## src/rtl/subsistema_despliegue_pkg.sv

```systemverilog
// Shared defaults and types for the result-to-LED display path.
package subsistema_despliegue_pkg;

    localparam int unsigned DEFAULT_WIDTH          = 16;
    localparam int unsigned DEFAULT_STABLE_CYCLES  = 0;
    localparam bit          DEFAULT_LED_ACTIVE_LOW = 1'b0;

    typedef logic [DEFAULT_WIDTH-1:0] resultado_t;

    // Counter width able to hold 0..stable_cycles; never narrower than 1 bit.
    function automatic int unsigned cnt_width(input int unsigned stable_cycles);
        return (stable_cycles > 1) ? $clog2(stable_cycles + 1) : 1;
    endfunction

endpackage

```

## src/rtl/subsistema_despliegue_value_stability_filter.sv

```systemverilog
// Debounce filter: strobes update_c once the input has matched its previous
// sample for enough consecutive edges.
module value_stability_filter
    import subsistema_despliegue_pkg::*;
#(
    parameter int unsigned WIDTH         = DEFAULT_WIDTH,
    parameter int unsigned STABLE_CYCLES = DEFAULT_STABLE_CYCLES
) (
    input  logic             clk,
    input  logic             reset,
    input  logic [WIDTH-1:0] resultados,
    output logic             update_c,
    output logic [WIDTH-1:0] value_c
);

    localparam int unsigned CNT_W = cnt_width(STABLE_CYCLES);
    localparam logic [CNT_W-1:0] CNT_MAX = CNT_W'(STABLE_CYCLES);
    localparam logic [CNT_W:0] THRESH = (CNT_W + 1)'(STABLE_CYCLES);

    logic [WIDTH-1:0] samp;
    logic [CNT_W-1:0] cnt;
    logic [CNT_W-1:0] cnt_next;
    logic [CNT_W:0]   cnt_plus;
    logic             match;

    // One extra bit so cnt+1 never overflows before the threshold compare.
    always_comb begin
        match    = (resultados == samp);
        cnt_plus = {1'b0, cnt} + (CNT_W + 1)'(1);
        cnt_next = '0;
        update_c = 1'b0;
        value_c  = resultados;
        if (match) begin
            cnt_next = (cnt == CNT_MAX) ? CNT_MAX : cnt_plus[CNT_W-1:0];
        end
        if (STABLE_CYCLES == 0) begin
            update_c = 1'b1;
        end else begin
            update_c = match && (cnt_plus >= THRESH);
        end
    end

    always_ff @(posedge clk) begin
        if (reset) begin
            samp <= '0;
            cnt  <= '0;
        end else begin
            samp <= resultados;
            cnt  <= cnt_next;
        end
    end

endmodule

```

## src/rtl/subsistema_despliegue.sv

```systemverilog
// Drives the LED bank from the multiplier result through an optional
// stability filter and a selectable output polarity.
module subsistema_despliegue
    import subsistema_despliegue_pkg::*;
#(
    parameter int unsigned WIDTH          = DEFAULT_WIDTH,
    parameter int unsigned STABLE_CYCLES  = DEFAULT_STABLE_CYCLES,
    parameter bit          LED_ACTIVE_LOW = DEFAULT_LED_ACTIVE_LOW
) (
    input  logic             clk,
    input  logic             reset,
    input  logic [WIDTH-1:0] resultados,
    output logic [WIDTH-1:0] led_output
);

    logic             update_c;
    logic [WIDTH-1:0] value_c;
    logic [WIDTH-1:0] disp;
    logic [WIDTH-1:0] disp_next_c;
    logic [WIDTH-1:0] led_next_c;

    value_stability_filter #(
        .WIDTH         (WIDTH),
        .STABLE_CYCLES (STABLE_CYCLES)
    ) u_filter (
        .clk        (clk),
        .reset      (reset),
        .resultados (resultados),
        .update_c   (update_c),
        .value_c    (value_c)
    );

    // led_output is its own flop so the pins see no logic after the register.
    always_comb begin
        disp_next_c = disp;
        if (update_c) begin
            disp_next_c = value_c;
        end
        led_next_c = LED_ACTIVE_LOW ? ~disp_next_c : disp_next_c;
    end

    always_ff @(posedge clk) begin
        if (reset) begin
            disp       <= '0;
            led_output <= LED_ACTIVE_LOW ? '1 : '0;
        end else begin
            disp       <= disp_next_c;
            led_output <= led_next_c;
        end
    end

endmodule

```

## config.mk

```make
export PLATFORM = asap7
export DESIGN_NAME = subsistema_despliegue
export DESIGN_NICKNAME = d
export VERILOG_FILES = /design/src/rtl/subsistema_despliegue_pkg.sv /design/src/rtl/subsistema_despliegue_value_stability_filter.sv /design/src/rtl/subsistema_despliegue.sv
export SDC_FILE = /design/constraint.sdc
export NUM_CORES = 1
export LEC_CHECK = 0
export BUFFER_PORTS_ARGS = -buffer_cell BUFx4_ASAP7_75t_R
export CORE_MARGIN = 1.2
export CORE_UTILIZATION = 43
export CORNER = BC
export DETAILED_ROUTE_END_ITERATION = 16
export PLACE_DENSITY = 0.83
export REMOVE_ABC_BUFFERS = 1
export SLEW_MARGIN = 40
export SYNTH_ARGS = -nofsm -noshare
export SYNTH_HDL_FRONTEND = slang
export SYNTH_HIERARCHICAL = 1
export SYNTH_MINIMUM_KEEP_SIZE = 0
export SYNTH_SLANG_ARGS = --single-unit
```

## constraint.sdc

```tcl
# times in ps, capacitances in fF
create_clock -name clk -period 120 [get_ports clk]
set_clock_uncertainty 20 [all_clocks]
set_input_delay 24 -clock clk [delete_from_list [all_inputs] [get_ports clk]]
set_output_delay 24 -clock clk [all_outputs]
set_load 2 [all_outputs]
```

==> summary.txt <==
Cells and area
  • Fill count: 149
  • Largest Register: disp
  • Max reg flops: 16
  • Area Growth Syn to Fin: 44.8%
  • Antenna fix cells: 0
  • Largest regs: disp (16)
  • Layout cell share with drive strength beyond 1: 56.7%
  • Layout net count: 170

Timing
  • RSZ-0062 raised after global routing: yes
  • Final setup margin: -19.5 ps
  • Setup_tns: -299 ps
  • Fin. Hold Viols: 0
  • Fmax achieved: 7170 MHz
  • Measured slew at the worst slew-check pin: 41.5 ps
  • Fin crit period: 140 ps
  • Final worst-path cycle share: 116%
  • Final setup fails: 16
  • Fin. max-slew vios: 0
  • Slew HR: 87.0%

GRT
  • Grt M4 use: 2.12%
  • First-pass GRT wire length: 360 um
  • Number of global-route vias before repair: 888
  • Largest net degree at the start of global routing: 33
  • GR Util All Layers: 4.73%
  • M2 GRT Util: 10.1%
  • GR peak layer: M2
  • Grt ovf: 0
  • M3 Usage GRT: 8.76%

Route
  • Drt first-iter violations: 16
  • Final ANT Viol Nets: 0
  • DR vias: 868
  • Total Routed Length: 210 um
  • WL/cell: 1.12 um
  • Drc violations: 0
  • Vias per inst: 4.62
  • 1st-pass router iterations: 2

Pwr
  • Comb power frac: 27.3%
  • Int Power: 314 uW
  • Clock power frac: 21.7%
  • Sw Ratio: 26.4%
  • Overall Power: 427 uW
  • VDD IR max: 11.3 mV
  • PwrDens: 24400 nW/um^2
  • Reg power frac: 51.0%
  • P_sw: 113 uW
  • Leak Pwr: 0.0112 uW

Floorplanning
  • Standard-cell row count: 19
  • Initial cell density of the core: 44.9%
  • Ports: 34
  • DIE AREA: 59.3 sq um
  • Die H: 7.70 um
  • Core footprint: 26.9 sq um
  • Chip Width: 7.70 um

Worst setup path
  • Crit. Startpoint: disp[7]
  • Crit path capture: led_output[7]
  • Critical path class: reg -> out
  • WP data arrival: 96 ps
  • Crit-path max FO: 2
  • Worst Setup Start Kind: flop
  • Worst Path Required: 76 ps
  • Critical path capture point type: primary output

Hold path
  • HP Class: in -> reg
  • Hold path depth: 3
  • Hold path start: reset

Place
  • PortBufs: 33
  • Post-detail-place hpwl: 154 um
  • Setup WS pre-CTS: 13.2 ps
  • Routability congestion estimate from global placement: 0.456

Outcome
  • Violated checks: negative setup slack
  • Status: finished with violations

Synthesis
  • Top cell type's share of synthesized area: 38.6%
  • Post-synthesis sequential area ratio: 38.6%
  • YS warnings: 33
  • Cells after Synth: 103
  • Synth area leader: DFFHQNx1
  • Synth unique cells: 10
  • #FFs+latches synth: 16
  • Avg Inst Size Synth: 0.117 sq um
  • Top area cells in the synthesized netlist: DFFHQNx1 (39%), AOI21x1 (15%), NAND2x1 (12%), BUFx2 (10%), OR2x2 (10%)
  • Asr flop ratio synth: 0%
  • Ys flop type: DFFHQNx1
  • Synth cell count leaders: BUFx2 (17), AOI21x1 (16), DFFHQNx1 (16), INVx1 (16), NAND2x1 (16)
  • Synthesized area: 12.1 sq um
  • Most common cell in the synthesized netlist: BUFx2

Clock network
  • CTS root buffer: BUFx2
  • # H-tree levels: 1
  • CTS buffer count: 3
  • Clock Path Buffers: 2
  • Sink Count: 16
  • CTS tree: done
  • Register clock-pin slew on the reported worst setup and hold paths: 19 ps

Job
  • Max Cap Viol: 0
cells by family after synthesis:
| family | count (synthesis) | share of synthesized area [%] |
|---|---|---|
| simple gates | 32 | 23.7 |
| flops | 16 | 38.6 |
| buf+inv | 38 | 21.9 |
| compound gates | 16 | 15.5 |
| other cells | 1 | 0.362 |
final cells by class:
cell class              instances  area (sq um)  share of cell area [%]
inverters                      16         0.700                    4.00
clock buffers                   3         0.219                    1.25
repair buffers                 66          6.02                    34.4
well taps                      38          1.11                    6.34
flip-flops and latches         16          4.67                    26.7
multi-input cells              48          4.72                    27.0
tie cells                       1        0.0437                   0.250
critical path: stages, from the launching register on:
cell	delay [ps]
DFFHQNx1	41
INVx1	9
BUFx4f	14
what timing repair did:
item                                   in CTS  in global routing
gates resized for setup                    16                  0
endpoints found under the hold margin      16                  0
hold buffers                               32                  0
setup endpoints to repair                  16                 16
setup buffers                               0                  1
worst min-delay path by stage:
stage / slack (ps) / to
3_3_place_gp: 25 / disp[8]
3_5_place_dp: 26 / disp[5]
6_report: 7 / disp[11]
2_1_floorplan: -1 / disp[0]
4_1_cts: 5 / disp[7]
5_1_grt: 5 / disp[6]
placed cells by master (no fill, tap or decap), types with 2 or more instances in the layout:
master / netlist / routed
OR2x2: 14 / 14
AOI21x1: 16 / 16
BUFx4: 0 / 17
BUFx4f: 1 / 16
INVx1: 16 / 16
BUFx2: 17 / 35
DFFHQNx1: 16 / 16
NAND2x1: 16 / 16
OR2x4: 2 / 2
layer usage:
layer | vias to the layer above | routed length, um | share of wire [%]
M1 | 379 | - | -
M2 | 429 | 85 | 40
M3 | 43 | 92 | 44
M4 | 17 | 20 | 9.5
M5 | 0 | 12 | 5.7
M6 | 0 | 0 | 0
M7 | - | 0 | 0
power by group through the flow:
stage / Combinational (uW) / Clock [uW] / Sequential, uW
3_5_place_dp: 90.2 / 0 / 225
2_1_floorplan: 42.2 / 0 / 224
5_1_grt: 122 / 102 / 218
3_3_place_gp: 89.5 / 0 / 225
4_1_cts: 115 / 96.4 / 218
6_report: 117 / 92.6 / 218
metrics by stage:
stage               cell area, sq um  cells  util, %  hold WS (ps)
floorplan                       10.1     81        -         -1.22
global placement                14.6    152     54.4          25.4
detailed placement              14.6    152     54.4          25.6
CTS                             17.4    187     64.7          5.43
global route                    17.5    188     65.1          5.40
finish                          17.5    188     65.1          6.52
(Power assumes the default switching activity.)
